Note: the PDK is modified. The flow below ran on ASAP7 with modified .lib files, in which the cells' delays, pin capacitances and power were randomly rescaled. The results are therefore not those of the original ASAP7. The other PDK files (.lef, .gds, wire RC) are unchanged.

[config.mk]
export PLATFORM = asap7
export DESIGN_NAME = button_debounce
export DESIGN_NICKNAME = d
export VERILOG_FILES = /design/src/rtl/breadboard_io_pkg.sv /design/src/rtl/input_sync.sv /design/src/rtl/button_debounce.sv
export SDC_FILE = /design/constraint.sdc
export NUM_CORES = 1
export LEC_CHECK = 0
export BUFFER_PORTS_ARGS = -buffer_cell BUFx2_ASAP7_75t_R
export CORE_UTILIZATION = 53
export CORNER = WC
export CTS_CLUSTER_SIZE = 30
export DETAILED_ROUTE_END_ITERATION = 6
export HOLD_SLACK_MARGIN = 3.0
export PLACE_DENSITY = 0.72
export SLEW_MARGIN = 40
export SYNTH_ARGS = -nofsm -noshare
export SYNTH_HDL_FRONTEND = slang
export SYNTH_SLANG_ARGS = --single-unit
export WC_NLDM_LIB_FILES = /design/modified/asap7sc7p5t_AO_RVT_SS_nldm_211120.lib /design/modified/asap7sc7p5t_INVBUF_RVT_SS_nldm_220122.lib /design/modified/asap7sc7p5t_OA_RVT_SS_nldm_211120.lib /design/modified/asap7sc7p5t_SIMPLE_RVT_SS_nldm_211120.lib /design/modified/asap7sc7p5t_SEQ_RVT_SS_nldm_220123.lib
[constraint.sdc]
# times in ps, capacitances in fF
create_clock -name clk -period 880 [get_ports clk]
set_input_delay 88 -clock clk [delete_from_list [all_inputs] [get_ports clk]]
set_output_delay 88 -clock clk [all_outputs]
set_load 10 [all_outputs]
[src/rtl/breadboard_io_pkg.sv]
// Shared definitions for the breadboard computer's front-panel input conditioning.
package breadboard_io_pkg;

  typedef enum logic [1:0] {
    ST_RELEASED = 2'd0,
    ST_PRESSED  = 2'd1,
    ST_HELD     = 2'd2
  } btn_state_e;

  // Qualification and long-press times at the front-panel clock rate.
  localparam int DEFAULT_DEBOUNCE_CYCLES = 1000;
  localparam int DEFAULT_HOLD_CYCLES     = 500000;

endpackage

[src/rtl/input_sync.sv]
// Two-flop synchroniser for asynchronous panel inputs; both stages reset to 0.
module input_sync #(
  parameter int WIDTH = 1
) (
  input  logic             clk,
  input  logic             i_reset,
  input  logic [WIDTH-1:0] i_d,
  output logic [WIDTH-1:0] o_q
);

  logic [WIDTH-1:0] r_meta;
  logic [WIDTH-1:0] r_sync;

  // Metastability filter: first stage may go metastable, second stage is used.
  always_ff @(posedge clk or posedge i_reset) begin
    if (i_reset) begin
      r_meta <= {WIDTH{1'b0}};
      r_sync <= {WIDTH{1'b0}};
    end else begin
      r_meta <= i_d;
      r_sync <= r_meta;
    end
  end

  assign o_q = r_sync;

endmodule

[src/rtl/button_debounce.sv]
// Push-button conditioner: synchronise, debounce, and emit press/release/long-press events.
module button_debounce
  import breadboard_io_pkg::*;
#(
  parameter int DEBOUNCE_CYCLES = DEFAULT_DEBOUNCE_CYCLES,
  parameter int CNT_W           = 16,
  parameter int HOLD_CYCLES     = DEFAULT_HOLD_CYCLES,
  parameter int HOLD_W          = 24
) (
  input  logic clk,
  input  logic i_reset,
  input  logic i_button,
  output logic o_level,
  output logic o_press,
  output logic o_release,
  output logic o_long,
  output logic o_held
);

  localparam logic [CNT_W-1:0]  DB_LAST   = CNT_W'(DEBOUNCE_CYCLES - 1);
  localparam logic [HOLD_W-1:0] HOLD_LAST = HOLD_W'(HOLD_CYCLES - 1);

  logic              w_s;
  logic              w_accept;
  logic              w_rise;
  logic              w_fall;
  logic [CNT_W-1:0]  r_db_cnt;
  logic              r_level;
  btn_state_e        r_state;
  btn_state_e        w_state_next;
  logic [HOLD_W-1:0] r_hold;
  logic [HOLD_W-1:0] w_hold_next;
  logic              r_press;
  logic              r_release;
  logic              r_long;
  logic              r_held;
  logic              w_press_next;
  logic              w_release_next;
  logic              w_long_next;
  logic              w_held_next;

  input_sync #(.WIDTH(1)) u_sync (
    .clk     (clk),
    .i_reset (i_reset),
    .i_d     (i_button),
    .o_q     (w_s)
  );

  assign w_accept = (w_s != r_level) && (r_db_cnt == DB_LAST);
  assign w_rise   = w_accept && !r_level;
  assign w_fall   = w_accept && r_level;

  // Qualification counter: any agreement with the accepted level restarts it.
  always_ff @(posedge clk or posedge i_reset) begin
    if (i_reset) begin
      r_db_cnt <= {CNT_W{1'b0}};
      r_level  <= 1'b0;
    end else if (w_s == r_level) begin
      r_db_cnt <= {CNT_W{1'b0}};
    end else if (w_accept) begin
      r_db_cnt <= {CNT_W{1'b0}};
      r_level  <= ~r_level;
    end else begin
      r_db_cnt <= r_db_cnt + CNT_W'(1);
    end
  end

  // Next-state and event decode; a fall on the hold-expiry edge wins over o_long.
  always_comb begin
    w_state_next   = r_state;
    w_hold_next    = r_hold;
    w_press_next   = 1'b0;
    w_release_next = 1'b0;
    w_long_next    = 1'b0;
    case (r_state)
      ST_RELEASED: begin
        if (w_rise) begin
          w_state_next = ST_PRESSED;
          w_hold_next  = {HOLD_W{1'b0}};
          w_press_next = 1'b1;
        end else begin
          w_state_next = ST_RELEASED;
        end
      end
      ST_PRESSED: begin
        if (w_fall) begin
          w_state_next   = ST_RELEASED;
          w_release_next = 1'b1;
        end else if (r_hold == HOLD_LAST) begin
          w_state_next = ST_HELD;
          w_long_next  = 1'b1;
        end else begin
          w_hold_next = r_hold + HOLD_W'(1);
        end
      end
      ST_HELD: begin
        if (w_fall) begin
          w_state_next   = ST_RELEASED;
          w_release_next = 1'b1;
        end else begin
          w_state_next = ST_HELD;
        end
      end
      default: begin
        w_state_next = ST_RELEASED;
        w_hold_next  = {HOLD_W{1'b0}};
      end
    endcase
    w_held_next = (w_state_next == ST_HELD);
  end

  // State, hold counter and registered event outputs.
  always_ff @(posedge clk or posedge i_reset) begin
    if (i_reset) begin
      r_state   <= ST_RELEASED;
      r_hold    <= {HOLD_W{1'b0}};
      r_press   <= 1'b0;
      r_release <= 1'b0;
      r_long    <= 1'b0;
      r_held    <= 1'b0;
    end else begin
      r_state   <= w_state_next;
      r_hold    <= w_hold_next;
      r_press   <= w_press_next;
      r_release <= w_release_next;
      r_long    <= w_long_next;
      r_held    <= w_held_next;
    end
  end

  assign o_level   = r_level;
  assign o_press   = r_press;
  assign o_release = r_release;
  assign o_long    = r_long;
  assign o_held    = r_held;

endmodule

[asap7_excerpts/config.mk]
# Some lines of asap7/config.mk
# The design's config.mk overrides what is set with ?=.
export DONT_USE_CELLS          = *x1p*_ASAP7* *xp*_ASAP7*
export DONT_USE_CELLS          += SDF* ICG*
export PLACE_DENSITY ?= 0.60
export MIN_ROUTING_LAYER       ?= M2
export MIN_CLK_ROUTING_LAYER   ?= M4
export MAX_ROUTING_LAYER       ?= M7
[asap7_excerpts/tech.lef]
# Some lines of asap7/lef/asap7_tech_1x_201209.lef
LAYER M2
  TYPE ROUTING ;
  DIRECTION HORIZONTAL ;
  WIDTH 0.018 ;
  PITCH 0.045 0.036 ;
END M2
LAYER M3
  TYPE ROUTING ;
  DIRECTION VERTICAL ;
  PITCH 0.036 ;
  WIDTH 0.018 ;
END M3
LAYER M4
  TYPE ROUTING ;
  DIRECTION HORIZONTAL ;
  PITCH 0.048 ;
  WIDTH 0.024 ;
END M4
LAYER M5
  TYPE ROUTING ;
  DIRECTION VERTICAL ;
  PITCH 0.048 ;
  WIDTH 0.024 ;
END M5
LAYER M6
  TYPE ROUTING ;
  DIRECTION HORIZONTAL ;
  PITCH 0.064 ;
  WIDTH 0.032 ;
END M6
LAYER M7
  TYPE ROUTING ;
  DIRECTION VERTICAL ;
  PITCH 0.064 ;
  WIDTH 0.032 ;
  TYPE ROUTING ;
  DIRECTION VERTICAL ;
END M7
# Some lines of asap7/lef/asap7sc7p5t_28_R_1x_220121a.lef
SITE asap7sc7p5t
  CLASS CORE ;
  SIZE 0.054 BY 0.270 ;
END asap7sc7p5t
[asap7_excerpts/setRC.tcl]
# Some lines of asap7/setRC.tcl
# kohm/um and fF/um, for estimates until the routed wires are extracted.
set_layer_rc -layer M2 -resistance 4.62311E-02 -capacitance 1.84542E-01
set_layer_rc -layer M3 -resistance 3.63251E-02 -capacitance 1.53955E-01
set_layer_rc -layer M4 -resistance 2.03083E-02 -capacitance 1.89434E-01
set_layer_rc -layer M5 -resistance 1.93005E-02 -capacitance 1.71593E-01
set_layer_rc -layer M6 -resistance 1.18619E-02 -capacitance 1.76146E-01
set_layer_rc -layer M7 -resistance 1.25311E-02 -capacitance 1.47030E-01
set_wire_rc -signal -resistance 3.23151E-02 -capacitance 1.73323E-01
set_wire_rc -clock -resistance 5.13971E-02 -capacitance 1.44549E-01
[asap7_excerpts/modified/cells.lib]
/* Modified .lib (not the original ASAP7 values) */
/* An excerpt, not the whole library; the values are the modified ones that the flow read. Cells:
   for some kinds of gate, the type with the most total area after synthesis. Some cells of the
   worst setup path after synthesis are included. Delay tables are given for some arcs of that path,
   cut to the rows and columns near its slews and loads. Where several tables fit an arc's edges,
   the slowest sets its delay; tables that set no delay on this path are left out. Further tables
   are examples, with their first few index points only. All files have the units and conditions of
   the first. Other cells, attributes and tables are omitted. */
/* /design/modified/asap7sc7p5t_AO_RVT_SS_nldm_211120.lib (modified) */
library (asap7sc7p5t_AO_RVT_SS_nldm_211120) {
  delay_model : table_lookup;
  capacitive_load_unit (1,ff);
  leakage_power_unit : "1pW";
  time_unit : "1ps";
  voltage_unit : "1V";
  input_threshold_pct_fall : 50;
  input_threshold_pct_rise : 50;
  nom_voltage : 0.63;
  output_threshold_pct_fall : 50;
  output_threshold_pct_rise : 50;
  slew_lower_threshold_pct_fall : 10;
  slew_lower_threshold_pct_rise : 10;
  slew_upper_threshold_pct_fall : 90;
  slew_upper_threshold_pct_rise : 90;
  lu_table_template (delay_template_7x7_x1) {
    variable_1 : input_net_transition;
    variable_2 : total_output_net_capacitance;
  }
  cell (AO21x1_ASAP7_75t_R) {
    area : 0.08748;
    leakage_power () {
      value : 3685.77;
    }
    pin (Y) {
      direction : output;
      function : "(A1 * A2) + (B)";
      max_capacitance : 46.08;
      timing () {
        related_pin : "A1";
        timing_sense : positive_unate;
        timing_type : combinational;
        cell_rise (delay_template_7x7_x1) {
          index_1 ("5, 10");
          index_2 ("0.72, 1.44");
          values ( \
            "22.8133, 27.6678", \
            "23.9807, 28.8381" \
          );
        }
      }
    }
    pin (A1) {
      direction : input;
      capacitance : 0.751179;
    }
    pin (A2) {
      direction : input;
      capacitance : 0.771248;
    }
    pin (B) {
      direction : input;
      capacitance : 0.772546;
    }
  }
}
/* /design/modified/asap7sc7p5t_INVBUF_RVT_SS_nldm_220122.lib (modified) */
library (asap7sc7p5t_INVBUF_RVT_SS_nldm_211120) {
  lu_table_template (delay_template_7x7_x1) {
    variable_1 : input_net_transition;
    variable_2 : total_output_net_capacitance;
  }
  cell (BUFx2_ASAP7_75t_R) {
    area : 0.0729;
    leakage_power () {
      value : 4318.71;
    }
    pin (Y) {
      direction : output;
      function : "A";
      max_capacitance : 92.16;
      timing () {
        related_pin : "A";
        timing_sense : positive_unate;
        timing_type : combinational;
        cell_rise (delay_template_7x7_x1) {
          index_1 ("5, 10");
          index_2 ("1.44, 2.88");
          values ( \
            "18.7935, 22.8727", \
            "20.2542, 24.3517" \
          );
        }
      }
    }
    pin (A) {
      direction : input;
      capacitance : 0.501435;
    }
  }
  cell (INVx1_ASAP7_75t_R) {
    area : 0.04374;
    leakage_power () {
      value : 1131.45;
    }
    pin (Y) {
      direction : output;
      function : "!A";
      max_capacitance : 46.08;
      timing () {
        related_pin : "A";
        timing_sense : negative_unate;
        timing_type : combinational;
        cell_rise (delay_template_7x7_x1) {
          index_1 ("5, 10");
          index_2 ("0.72, 1.44, 2.88");
          values ( \
            "8.84307, 13.0147, 21.252", \
            "10.4179, 14.6183, 22.8651" \
          );
        }
      }
    }
    pin (A) {
      direction : input;
      capacitance : 0.856574;
    }
  }
}
/* /design/modified/asap7sc7p5t_OA_RVT_SS_nldm_211120.lib (modified) */
library (asap7sc7p5t_OA_RVT_SS_nldm_211120) {
  lu_table_template (delay_template_7x7_x1) {
    variable_1 : input_net_transition;
    variable_2 : total_output_net_capacitance;
  }
  cell (OA21x2_ASAP7_75t_R) {
    area : 0.10206;
    leakage_power () {
      value : 4142.83;
    }
    pin (Y) {
      direction : output;
      function : "(A1 * B) + (A2 * B)";
      max_capacitance : 92.16;
      timing () {
        related_pin : "A1";
        timing_sense : positive_unate;
        timing_type : combinational;
        cell_rise (delay_template_7x7_x1) {
          index_1 ("5, 10, 20");
          index_2 ("1.44, 2.88, 5.76");
          values ( \
            "30.4993, 36.3595, 46.5879", \
            "32.0457, 37.914, 48.1457", \
            "35.5325, 41.3728, 51.6123" \
          );
        }
      }
    }
    pin (A1) {
      direction : input;
      capacitance : 0.564306;
    }
    pin (A2) {
      direction : input;
      capacitance : 0.597216;
    }
    pin (B) {
      direction : input;
      capacitance : 0.584769;
    }
  }
}
/* /design/modified/asap7sc7p5t_SIMPLE_RVT_SS_nldm_211120.lib (modified) */
library (asap7sc7p5t_SIMPLE_RVT_SS_nldm_211120) {
  lu_table_template (delay_template_7x7_x1) {
    variable_1 : input_net_transition;
    variable_2 : total_output_net_capacitance;
  }
  power_lut_template (power_template_7x7_x1) {
    variable_1 : input_transition_time;
    variable_2 : total_output_net_capacitance;
  }
  cell (AND2x4_ASAP7_75t_R) {
    area : 0.1458;
    pin (Y) {
      direction : output;
      function : "(A * B)";
      max_capacitance : 184.32;
      timing () {
        related_pin : "B";
        timing_sense : positive_unate;
        timing_type : combinational;
        cell_rise (delay_template_7x7_x1) {
          index_1 ("10, 20, 40");
          index_2 ("2.88, 5.76");
          values ( \
            "27.2362, 32.6331", \
            "30.4394, 35.8189", \
            "36.3538, 41.7228" \
          );
        }
      }
    }
    pin (A) {
      direction : input;
      capacitance : 1.20054;
    }
    pin (B) {
      direction : input;
      capacitance : 1.15274;
    }
  }
  cell (AND3x1_ASAP7_75t_R) {
    area : 0.08748;
    leakage_power () {
      value : 2759.27;
    }
    pin (Y) {
      direction : output;
      function : "(A * B * C)";
      max_capacitance : 46.08;
      internal_power () {
        related_pin : "C";
        rise_power (power_template_7x7_x1) {
          index_1 ("5, 10, 20");
          index_2 ("0.72, 1.44");
          values ( \
            "0.0767324, 0.0795839", \
            "0.0749012, 0.0776893", \
            "0.0723504, 0.0749619" \
          );
        }
      }
    }
    pin (A) {
      direction : input;
      capacitance : 0.691322;
    }
    pin (B) {
      direction : input;
      capacitance : 0.644028;
    }
    pin (C) {
      direction : input;
      capacitance : 0.643032;
    }
  }
  cell (NAND2x1_ASAP7_75t_R) {
    area : 0.08748;
    leakage_power () {
      value : 1988.8;
    }
    pin (Y) {
      direction : output;
      function : "(!A) + (!B)";
      max_capacitance : 46.08;
      timing () {
        related_pin : "A";
        timing_sense : negative_unate;
        timing_type : combinational;
        cell_rise (delay_template_7x7_x1) {
          index_1 ("5, 10, 20");
          index_2 ("0.72, 1.44, 2.88");
          values ( \
            "11.775, 15.5087, 22.8188", \
            "13.0684, 16.8342, 24.1746", \
            "15.8513, 19.5942, 26.9349" \
          );
        }
      }
    }
    pin (A) {
      direction : input;
      capacitance : 1.10063;
    }
    pin (B) {
      direction : input;
      capacitance : 1.10009;
    }
  }
  cell (NOR2x1_ASAP7_75t_R) {
    area : 0.08748;
    leakage_power () {
      value : 3002.62;
    }
    pin (Y) {
      direction : output;
      function : "(!A * !B)";
      max_capacitance : 46.08;
      timing () {
        related_pin : "A";
        timing_sense : negative_unate;
        timing_type : combinational;
        cell_rise (delay_template_7x7_x1) {
          index_1 ("5, 10");
          index_2 ("0.72, 1.44, 2.88");
          values ( \
            "14.7814, 19.7105, 29.4611", \
            "16.5114, 21.4771, 31.2678" \
          );
        }
      }
    }
    pin (A) {
      direction : input;
      capacitance : 0.959009;
    }
    pin (B) {
      direction : input;
      capacitance : 0.974767;
    }
  }
  cell (OR3x1_ASAP7_75t_R) {
    area : 0.08748;
    leakage_power () {
      value : 2199.18;
    }
    pin (Y) {
      direction : output;
      function : "(A) + (B) + (C)";
      max_capacitance : 46.08;
      internal_power () {
        related_pin : "C";
        rise_power (power_template_7x7_x1) {
          index_1 ("5, 10, 20");
          index_2 ("0.72, 1.44");
          values ( \
            "0.0708732, 0.0734153", \
            "0.0694566, 0.0719995", \
            "0.0659825, 0.0681229" \
          );
        }
      }
    }
    pin (A) {
      direction : input;
      capacitance : 0.779834;
    }
    pin (B) {
      direction : input;
      capacitance : 0.725482;
    }
    pin (C) {
      direction : input;
      capacitance : 0.726222;
    }
  }
  cell (OR4x2_ASAP7_75t_R) {
    area : 0.11664;
    pin (Y) {
      direction : output;
      function : "(A) + (B) + (C) + (D)";
      max_capacitance : 92.16;
      timing () {
        related_pin : "D";
        timing_sense : positive_unate;
        timing_type : combinational;
        cell_fall (delay_template_7x7_x1) {
          index_1 ("10, 20, 40, 80");
          index_2 ("1.44, 2.88, 5.76");
          values ( \
            "57.2992, 63.1718, 72.3019", \
            "58.7818, 64.649, 73.791", \
            "61.2842, 67.1453, 76.2919", \
            "65.9009, 71.7656, 80.8656" \
          );
        }
      }
    }
    pin (A) {
      direction : input;
      capacitance : 0.784415;
    }
    pin (B) {
      direction : input;
      capacitance : 0.721031;
    }
    pin (C) {
      direction : input;
      capacitance : 0.717662;
    }
    pin (D) {
      direction : input;
      capacitance : 0.743065;
    }
  }
  cell (OR5x2_ASAP7_75t_R) {
    area : 0.13122;
    pin (Y) {
      direction : output;
      function : "(A) + (B) + (C) + (D) + (E)";
      max_capacitance : 92.16;
      timing () {
        related_pin : "D";
        timing_sense : positive_unate;
        timing_type : combinational;
        cell_fall (delay_template_7x7_x1) {
          index_1 ("40, 80");
          index_2 ("1.44, 2.88, 5.76");
          values ( \
            "73.5758, 80.0936, 90.1696", \
            "78.202, 84.6992, 94.7912" \
          );
        }
      }
    }
    pin (A) {
      direction : input;
      capacitance : 0.684977;
    }
    pin (B) {
      direction : input;
      capacitance : 0.613544;
    }
    pin (C) {
      direction : input;
      capacitance : 0.611198;
    }
    pin (D) {
      direction : input;
      capacitance : 0.614526;
    }
    pin (E) {
      direction : input;
      capacitance : 0.66814;
    }
  }
  cell (TIEHIx1_ASAP7_75t_R) {
    area : 0.04374;
    leakage_power () {
      value : 1.42194;
    }
    pin (H) {
      direction : output;
      function : "1";
    }
  }
  cell (XOR2x2_ASAP7_75t_R) {
    area : 0.16038;
    leakage_power () {
      value : 3949.84;
    }
    pin (Y) {
      direction : output;
      function : "(A * !B) + (!A * B)";
      max_capacitance : 92.16;
      timing () {
        related_pin : "B";
        timing_sense : negative_unate;
        timing_type : combinational;
        when : "A";
        cell_rise (delay_template_7x7_x1) {
          index_1 ("10, 20");
          index_2 ("1.44, 2.88");
          values ( \
            "56.2308, 62.9861", \
            "60.2196, 66.9805" \
          );
        }
      }
    }
    pin (A) {
      direction : input;
      capacitance : 1.16921;
    }
    pin (B) {
      direction : input;
      capacitance : 1.2436;
    }
  }
}
/* /design/modified/asap7sc7p5t_SEQ_RVT_SS_nldm_220123.lib (modified) */
library (asap7sc7p5t_SEQ_RVT_SS_nldm_220123) {
  lu_table_template (delay_template_7x7) {
    variable_1 : input_net_transition;
    variable_2 : total_output_net_capacitance;
  }
  power_lut_template (passive_power_template_7x1) {
    variable_1 : input_transition_time;
  }
  cell (DFFASRHQNx1_ASAP7_75t_R) {
    area : 0.37908;
    leakage_power () {
      value : 6887.55;
    }
    pin (QN) {
      direction : output;
      function : "IQN";
      max_capacitance : 46.08;
      timing () {
        related_pin : "CLK";
        timing_sense : non_unate;
        timing_type : rising_edge;
        cell_fall (delay_template_7x7) {
          index_1 ("5, 10");
          index_2 ("2.88, 5.76");
          values ( \
            "73.7647, 88.3552", \
            "75.0825, 89.6631" \
          );
        }
      }
    }
    pin (CLK) {
      direction : input;
      capacitance : 0.455681;
      internal_power () {
        when : "(!D * !RESETN * !SETN * !QN)";
        rise_power (passive_power_template_7x1) {
          index_1 ("5, 10");
          values ( \
            "0.329015, 0.326579" \
          );
        }
      }
    }
    pin (D) {
      direction : input;
      capacitance : 0.554202;
    }
    pin (RESETN) {
      direction : input;
      capacitance : 0.739226;
    }
    pin (SETN) {
      direction : input;
      capacitance : 1.07773;
    }
    ff (IQN,IQNN) {
      clear : "!SETN";
      clocked_on : "CLK";
      next_state : "!D";
      preset : "!RESETN";
    }
  }
}
The following results are with the modified .lib, not the original.
; Yosys cells after proc, flatten, opt, wreduce, memory -nomap -nowiden
; Index checks and enable logic that the tools add are counted.
[totals]
regBits = 49
in_bits = 3
out_inout_bits = 5
elab_cells = 51
[classes]
n_addsub = 2
eq_ne = 10
mux = 18
bitwise_logic = 3
n_reduce_logical = 8
[ops]
columns = cell, n
row1 = $mux W24, 3
row2 = $pmux W24 S3, 1
row3 = $mux W16, 2
row4 = $add A24 B1 Y24 const B, 1
row5 = $eq A24 B19 Y1 const B, 1
row6 = $add A16 B1 Y16 const B, 1
row7 = $eq A16 B10 Y1 const B, 1
row8 = $mux W1, 8
row9 = $mux W2, 3
row10 = $ne A2 B2 Y1 const B, 3
row11 = $pmux W2 S3, 1
row12 = $eq A2 B2 Y1 const B, 2
row13 = $reduce_and A4 Y1, 1
row14 = $logic_and A1 B1 Y1, 3
row15 = $not A1 Y1, 3
row16 = $eq A2 B1 Y1 const B, 1
row17 = $logic_not A2 Y1, 1
row18 = $reduce_and A2 Y1, 1
row19 = $reduce_or A2 Y1, 1
row20 = $eq A1 B1 Y1, 1
row21 = $logic_not A1 Y1, 1
row22 = $ne A1 B1 Y1, 1

; Logic depth before layout (Yosys ltp)
[depth]
word_depth = 6
depth_mapped = 8
ltp_nobuf = 6

; Modules after synthesis
; From an unflattened synthesis, not the netlist that was laid out.
[unflattened]
hier_cells = 327
hier_area_um2 = 44.119
[by_module_without_submodules]
columns = mod, instances, cells_each, area_each_um2
row1 = button_debounce, 1, 321, 43.142
row2 = input_sync, 1, 6, 0.977

; Worst setup path before layout
; No wires, ideal clock.
[synth_path]
kind = reg2reg
startpoint = reg r_db_cnt[3]
endpoint = reg r_db_cnt[15]
setup_ps = 23.8
arrival_ps = 419.3
slack_ps = 436.9
stages_incl_launch_ff = 7
n_path_buf = 0
period_less_slack_ps = 443.1
cell_sequence = DFFASRHQNx1 > OR5x2 > OR4x2 > OR4x2 > OR2x2 > XOR2x2 > AND2x4
[synth_via]
elab_chain_cells = 4
word_cells_on_any_way = 5
[synth_rtl]
columns = element, line
row1 = "start, declared", button_debounce.sv:27  ; logic [CNT_W-1:0] r_db_cnt;
row2 = "start signal, assigned", button_debounce.sv:56  ; r_db_cnt <= {CNT_W{1'b0}};
row3 = "start signal, assigned", button_debounce.sv:59  ; r_db_cnt <= {CNT_W{1'b0}};
row4 = "start signal, assigned", button_debounce.sv:61  ; r_db_cnt <= {CNT_W{1'b0}};
row5 = "parallel branches: the longest is 2 deep, another holds $add A16 B1 Y16", n/a
row6 = $mux W16 *, button_debounce.sv:60  ; end else if (w_accept) begin
row7 = $mux W16 *, button_debounce.sv:58  ; end else if (w_s == r_level) begin
; Every way passes the cells marked *.
; A chain may end at the register's enable or synchronous reset.

; Worst setup path after layout
[layout_path]
startpoint = reg r_level (netlist: o_level)
endpoint = reg r_hold[15]
[layout_via]
elab_chain_cells = 5
word_cells_on_any_way = 8
[layout_rtl]
columns = element, line
row1 = "start, declared", button_debounce.sv:28  ; logic r_level;
row2 = "start signal, assigned", button_debounce.sv:62  ; r_level <= ~r_level;
row3 = $ne A1 B1 Y1, button_debounce.sv:49  ; assign w_accept = (w_s != r_level) && (r_db_cnt == DB_LAST);
row4 = $logic_and A1 B1 Y1, button_debounce.sv:49
row5 = "$logic_and A1 B1 Y1, on equally long branches", "button_debounce.sv:51, button_debounce.sv:50"
row6 = $ne A2 B2 Y1 (no line), n/a
row7 = $reduce_and A4 Y1 (no line) *, n/a
row8 = "end signal, assigned", button_debounce.sv:116  ; r_hold <= {HOLD_W{1'b0}};
row9 = "end signal, assigned", button_debounce.sv:123  ; r_hold <= w_hold_next;
row10 = "end, declared", button_debounce.sv:31  ; logic [HOLD_W-1:0] r_hold;
; Mark *: on every way between the ends. The rest lies on a longest branch, timed or not.

; Use of the excerpt's cells after synthesis
[synth_cell_usage]
columns = cell_type, n, total_area_um2
row1 = DFFASRHQNx1, 48, 18.196
row2 = AND3x1, 50, 4.374
row3 = OR3x1, 26, 2.274
row4 = AO21x1, 20, 1.750
row5 = INVx1, 36, 1.575
row6 = NAND2x1, 15, 1.312
row7 = BUFx2, 16, 1.166
row8 = NOR2x1, 13, 1.137
row9 = OA21x2, 5, 0.510
row10 = XOR2x2, 3, 0.481
row11 = OR4x2, 2, 0.233
row12 = AND2x4, 1, 0.146
row13 = OR5x2, 1, 0.131
row14 = TIEHIx1, 1, 0.044
row15 = other types (29), 91, 11.183
row16 = all cells, 328, 44.513

; Slew, load and delay along the worst setup path after synthesis
; No wires, ideal clock.
[synth_launch]
kind = reg2reg
launch_clk_at_ps = 0.0
[synth_path_arcs]
columns = cell_type, arc, edge_in_out, input_transition_ps, output_load_fF, arc_delay_ps
row1 = DFFASRHQNx1, CLK->QN, rise->fall, 0.0, 4.24, 79.3
row2 = OR5x2, D->Y, fall->fall, 51.7, 4.62, 87.5
row3 = OR4x2, D->Y, fall->fall, 40.5, 3.89, 70.4
row4 = OR4x2, D->Y, fall->fall, 33.0, 2.42, 64.4
row5 = OR2x2, B->Y, fall->fall, 26.8, 1.86, 34.0
row6 = XOR2x2, B->Y, fall->rise, 16.1, 1.15, 57.3
row7 = AND2x4, B->Y, rise->rise, 20.8, 0.55, 26.3
[synth_path_end]
arrival_ps = 419.3
required_time_ps = 856.2
slack_ps = 436.9

The following results are with the modified .lib, not the original.
==> tab_implementation.tex <==
\begin{tabular}{lr}
\hline
Metric & Value \\
\hline
\multicolumn{2}{l}{\textbf{Final layout}} \\
Diodes inserted & 0 \\
Fraction of layout instances using a drive strength above 1 & 0.168 \\
Fill count & 469 \\
Area added between synthesis and finish & 7.34\% \\
Net total in the final layout & 371 \\
\multicolumn{2}{l}{\textbf{Routing}} \\
Vias per cell & 7.16 \\
Wire length per cell & around 1.9 um \\
Initial DRC Count & 139 \\
Count of vias placed by the detailed router & 3115 \\
Detailed Route WL & 819 um \\
Iteration count of the initial detailed-routing pass & 4 \\
Number of routed nets with antenna violations & 0 \\
DRC violation count after routing & 0 \\
\multicolumn{2}{l}{\textbf{Floorplan}} \\
Effective utilization at floorplan & 0.547 \\
Height of the die & 11.2 um \\
Full die area & around 120 sq um \\
Core Box Area & 81.3 sq um \\
Horizontal die dimension & 11.2 um \\
Ports placed on the boundary & 8 \\
Site row count & 33 \\
\multicolumn{2}{l}{\textbf{Hold path}} \\
Instance count along the most critical hold path & 1 \\
HP Start & i\_button \\
Endpoint of the worst hold-timing path & u\_sync.r\_meta\$\_DFF\_PP0\_ \\
Class of the most critical hold timing path & primary input to flop \\
\multicolumn{2}{l}{\textbf{Logic synthesis}} \\
Syn Area/Cell & 0.136 sq um \\
Most numerous cell in the Yosys netlist & AND3x1\_ASAP7\_75t\_R \\
Top post-synthesis cells by count & 50 x AND3x1\_ASAP7\_75t\_R, 48 x DFFASRHQNx1\_ASAP7\_75t\_R, 36 x INVx1\_ASAP7\_75t\_R \\
Flip-flop and latch count after synthesis & 48 \\
Parity-gate share of the synthesized area counting xor and xnor cells & 0.0219 \\
Seq/Total Area, Yosys & 0.409 \\
Adder-cell area share of the yosys netlist & 0 \\
Fraction of post-synthesis cell area in the top cell type by area & 0.409 \\
Yosys cell types & 43 \\
Synthesized-area fraction occupied by ao, oa, aoi and oai cells & 0.123 \\
Post-synthesis simple-gate area fraction & 0.356 \\
Yosys warning total & 1 \\
Synth Instances & 328 \\
Post-synthesis instance area & roughly 45 sq um \\
FFs w/ async S/R, synth & 1.00 \\
Combinational family with the most area after synthesis & simple AND/OR/NAND/NOR gates \\
Cell type with the highest aggregate area in the netlist & DFFASRHQNx1\_ASAP7\_75t\_R \\
Dominant cells by area after synthesis & DFFASRHQNx1\_ASAP7\_75t\_R 41\%, AND3x1\_ASAP7\_75t\_R 9.8\%, OR3x1\_ASAP7\_75t\_R 5.1\% \\
Most frequently used flop master after synthesis & DFFASRHQNx1\_ASAP7\_75t\_R \\
\multicolumn{2}{l}{\textbf{Timing}} \\
Setup repair after global routing missed its margin & no \\
Skew final & between 8 and 9 ps \\
Final Worst Setup Slack & 374 ps \\
Final period demand of the worst path & 506 ps \\
Max Transition Viols Final & 0 \\
Final setup violation count & 0 \\
Peak clock frequency supported by timing & about 2000 MHz \\
Worst Tran Pin Value & 175 ps \\
Number of hold violations in the final report & 0 \\
Final clock period utilization by the worst path & 0.575 \\
Worst slew slack as a fraction of its limit & 0.452 \\
Total negative setup slack & 0 ps \\
\multicolumn{2}{l}{\textbf{Clock tree}} \\
Maximum buffer depth of the clock tree & 2 \\
Number of buffers inserted for hold repair after clock tree synthesis & 0 \\
Clock-pin slew of the registers on the worst-case setup and hold paths & between 50 and 60 ps \\
Clock insertion delay at the later pin of the skew report & $\sim$65 ps \\
CTS Sinks & 48 \\
Number of H-tree levels & 2 \\
Root cell of the clock tree & BUFx2\_ASAP7\_75t\_R \\
Count of buffers added by post-CTS timing repair for setup & 0 \\
\# resized after CTS & 0 \\
TritonCTS clock tree & built \\
Total CTS buffers & 5 \\
\multicolumn{2}{l}{\textbf{Placement}} \\
Buffers added on ports & 7 \\
Placed wire-length estimate after detailed placement & 574 um \\
Last weighted congestion value of the routability-driven placer & 0.544 \\
Worst slack at placement & 383 ps \\
\multicolumn{2}{l}{\textbf{Power and ir drop}} \\
Sequential power share & 0.568 \\
Power per cell area & 1650 nW/um\^{}2 \\
Peak ir drop on the vdd network & around 0.67 mV \\
Internal power component & between 0.05 and 0.06 mW \\
Switching power of the nets & 0.0198 mW \\
Proportion of total power due to net switching & 0.252 \\
Static leakage power & 929 nW \\
Combinational group share of total power & 0.066 \\
Clock Power Share & 0.366 \\
\multicolumn{2}{l}{\textbf{Critical path}} \\
Critical Path Start & o\_level\$\_DFFE\_PP0P\_ \\
Kind of end point of the critical path & flop \\
R2R cell count & 6 \\
Crit path kind & flop to flop \\
Destination of the worst register-to-register timing path & r\_hold[15]\$\_DFFE\_PP0P\_ \\
Cell family with most CP delay & simple AND/OR/NAND/NOR gates \\
Required arrival time at the worst endpoint & 939 ps \\
Reg-to-reg slack, setup & 374 ps \\
Crit start category & flop \\
Worst path slowest cell & XOR2x2\_ASAP7\_75t\_R \\
Cell breakdown of the critical path & XOR2x2 > AND3x1 > AND4x1 > NOR3x2 > AND4x1 > AO211x2 \\
WP data arrival & $\sim$560 ps \\
Most common cell type on the critical path & AND4x1\_ASAP7\_75t\_R \\
Buffers \& Inverters on Critical Path & 0 \\
Highest cell delay on the worst timing path & 107 ps \\
Launch point of the worst reg-to-reg path & o\_level\$\_DFFE\_PP0P\_ \\
Worst Path Max Fanout & 22 \\
\multicolumn{2}{l}{\textbf{Global routing}} \\
All-layer global routing usage & 0.0832 \\
Maximum number of pins on one net before global-route repair & 35 \\
First-pass GRT wire length & 1350 um \\
Vias in the first global route & roughly 2900 \\
Remaining global-route overflow & 0 \\
\multicolumn{2}{l}{\textbf{Flow run}} \\
Reported max-cap violation count & 0 \\
\multicolumn{2}{l}{\textbf{Run status}} \\
Outcome & complete, no violations \\
\hline
\end{tabular}
## sequential cells by signal, summed over array words and instances, names as in the netlist
| register | cells |
|---|---|
| r_state | 1 |
| u_sync.o_q | 1 |
| r_hold | 24 |
| o_held | 1 |
| o_press | 1 |
| o_long | 1 |
| o_level | 1 |
| o_release | 1 |
| u_sync.r_meta | 1 |
| r_db_cnt | 16 |
## kinds of logic after synthesis
kind of cell / after synthesis
DFF: 48
AOI/OAI and AO/OA: 47
buffers and inverters: 61
and+or+nand+nor: 165
xor gates and xnor gates: 6
other: 1
## final cells by class
class	count	area [sq um]	area share
Tap cell	66	1.92	0.0403
Sequential cell	48	18.2	0.381
Tie cell	48	2.10	0.0439
Multi-Input combinational cell	218	22.3	0.467
Clock buffer	7	0.598	0.0125
Clock inverter	1	0.0583	0.00122
Inverter	36	1.59	0.0333
Timing Repair Buffer	11	1.01	0.0211
## routing by layer
layer	vias up	share of wire	global-route usage	wire length, um
M5	0	0.013	0.0148	11
M1	1186	-	-	-
M2	1782	0.38	0.185	312
M6	0	0	0	0
M3	138	0.54	0.185	446
M7	-	0	0	0
M4	9	0.060	0.0156	49
## placed cells by master, fill, tap and decap left out, drive strengths merged, types with 2 or more instances in the layout
cell type / instances
AND3: 51
DFFASRHQN: 48
TIEHI: 48
INV: 37
OR3: 26
AO21: 20
AND4: 19
BUF: 18
NAND2: 15
NOR2: 13
OR2: 11
AND2: 8
AO221: 7
OR4: 7
OR5: 6
OA21: 5
NOR3: 5
OA211: 4
AND5: 3
XOR2: 3
XNOR2: 3
AOI22: 2
OAI21: 2
## power groups by stage
stage	clock (mW)	combinational (mW)	sequential, mW
6_report	0.0288	0.00515	0.0447
3_3_place_gp	0	0.00452	0.0462
3_5_place_dp	0	0.00452	0.0462
4_1_cts	0.0293	0.00453	0.0447
5_1_grt	0.0308	0.00542	0.0447
2_1_floorplan	0	0.00508	0.0458
## worst max-delay path by stage
stage | cells after the start | slack (ps) | end
final | 6 | 374 | r_hold[15]$_DFFE_PP0P_
after global routing | 6 | 362 | r_hold[21]$_DFFE_PP0P_
after CTS | 6 | 374 | r_hold[15]$_DFFE_PP0P_
after detailed placement | 6 | 383 | r_hold[15]$_DFFE_PP0P_
after global placement | 6 | 387 | r_hold[21]$_DFFE_PP0P_
after floorplan | 6 | 437 | r_db_cnt[15]$_DFF_PP0_
## worst reg2reg max path, delay by kind of cell, from the launching register on
kind                      cells  stage delay [ps]
and+or+nand+nor               4              257
xor gates and xnor gates      1              107
AOI/OAI and AO/OA             1               34
DFF                           1              104
## metrics by stage
step	util	std cells	hold slack [ps]	area [sq um]	total power, mW
2_1_floorplan	-	375	50.5	46.6	0.0509
3_3_place_gp	0.575	425	51.1	46.8	0.0508
3_5_place_dp	0.575	425	51.3	46.8	0.0508
4_1_cts	0.583	433	17.1	47.4	0.0785
5_1_grt	0.588	435	13.0	47.8	0.0809
6_report	0.588	435	19.2	47.8	0.0786
Note: power is estimated with default switching activity, not from simulation.
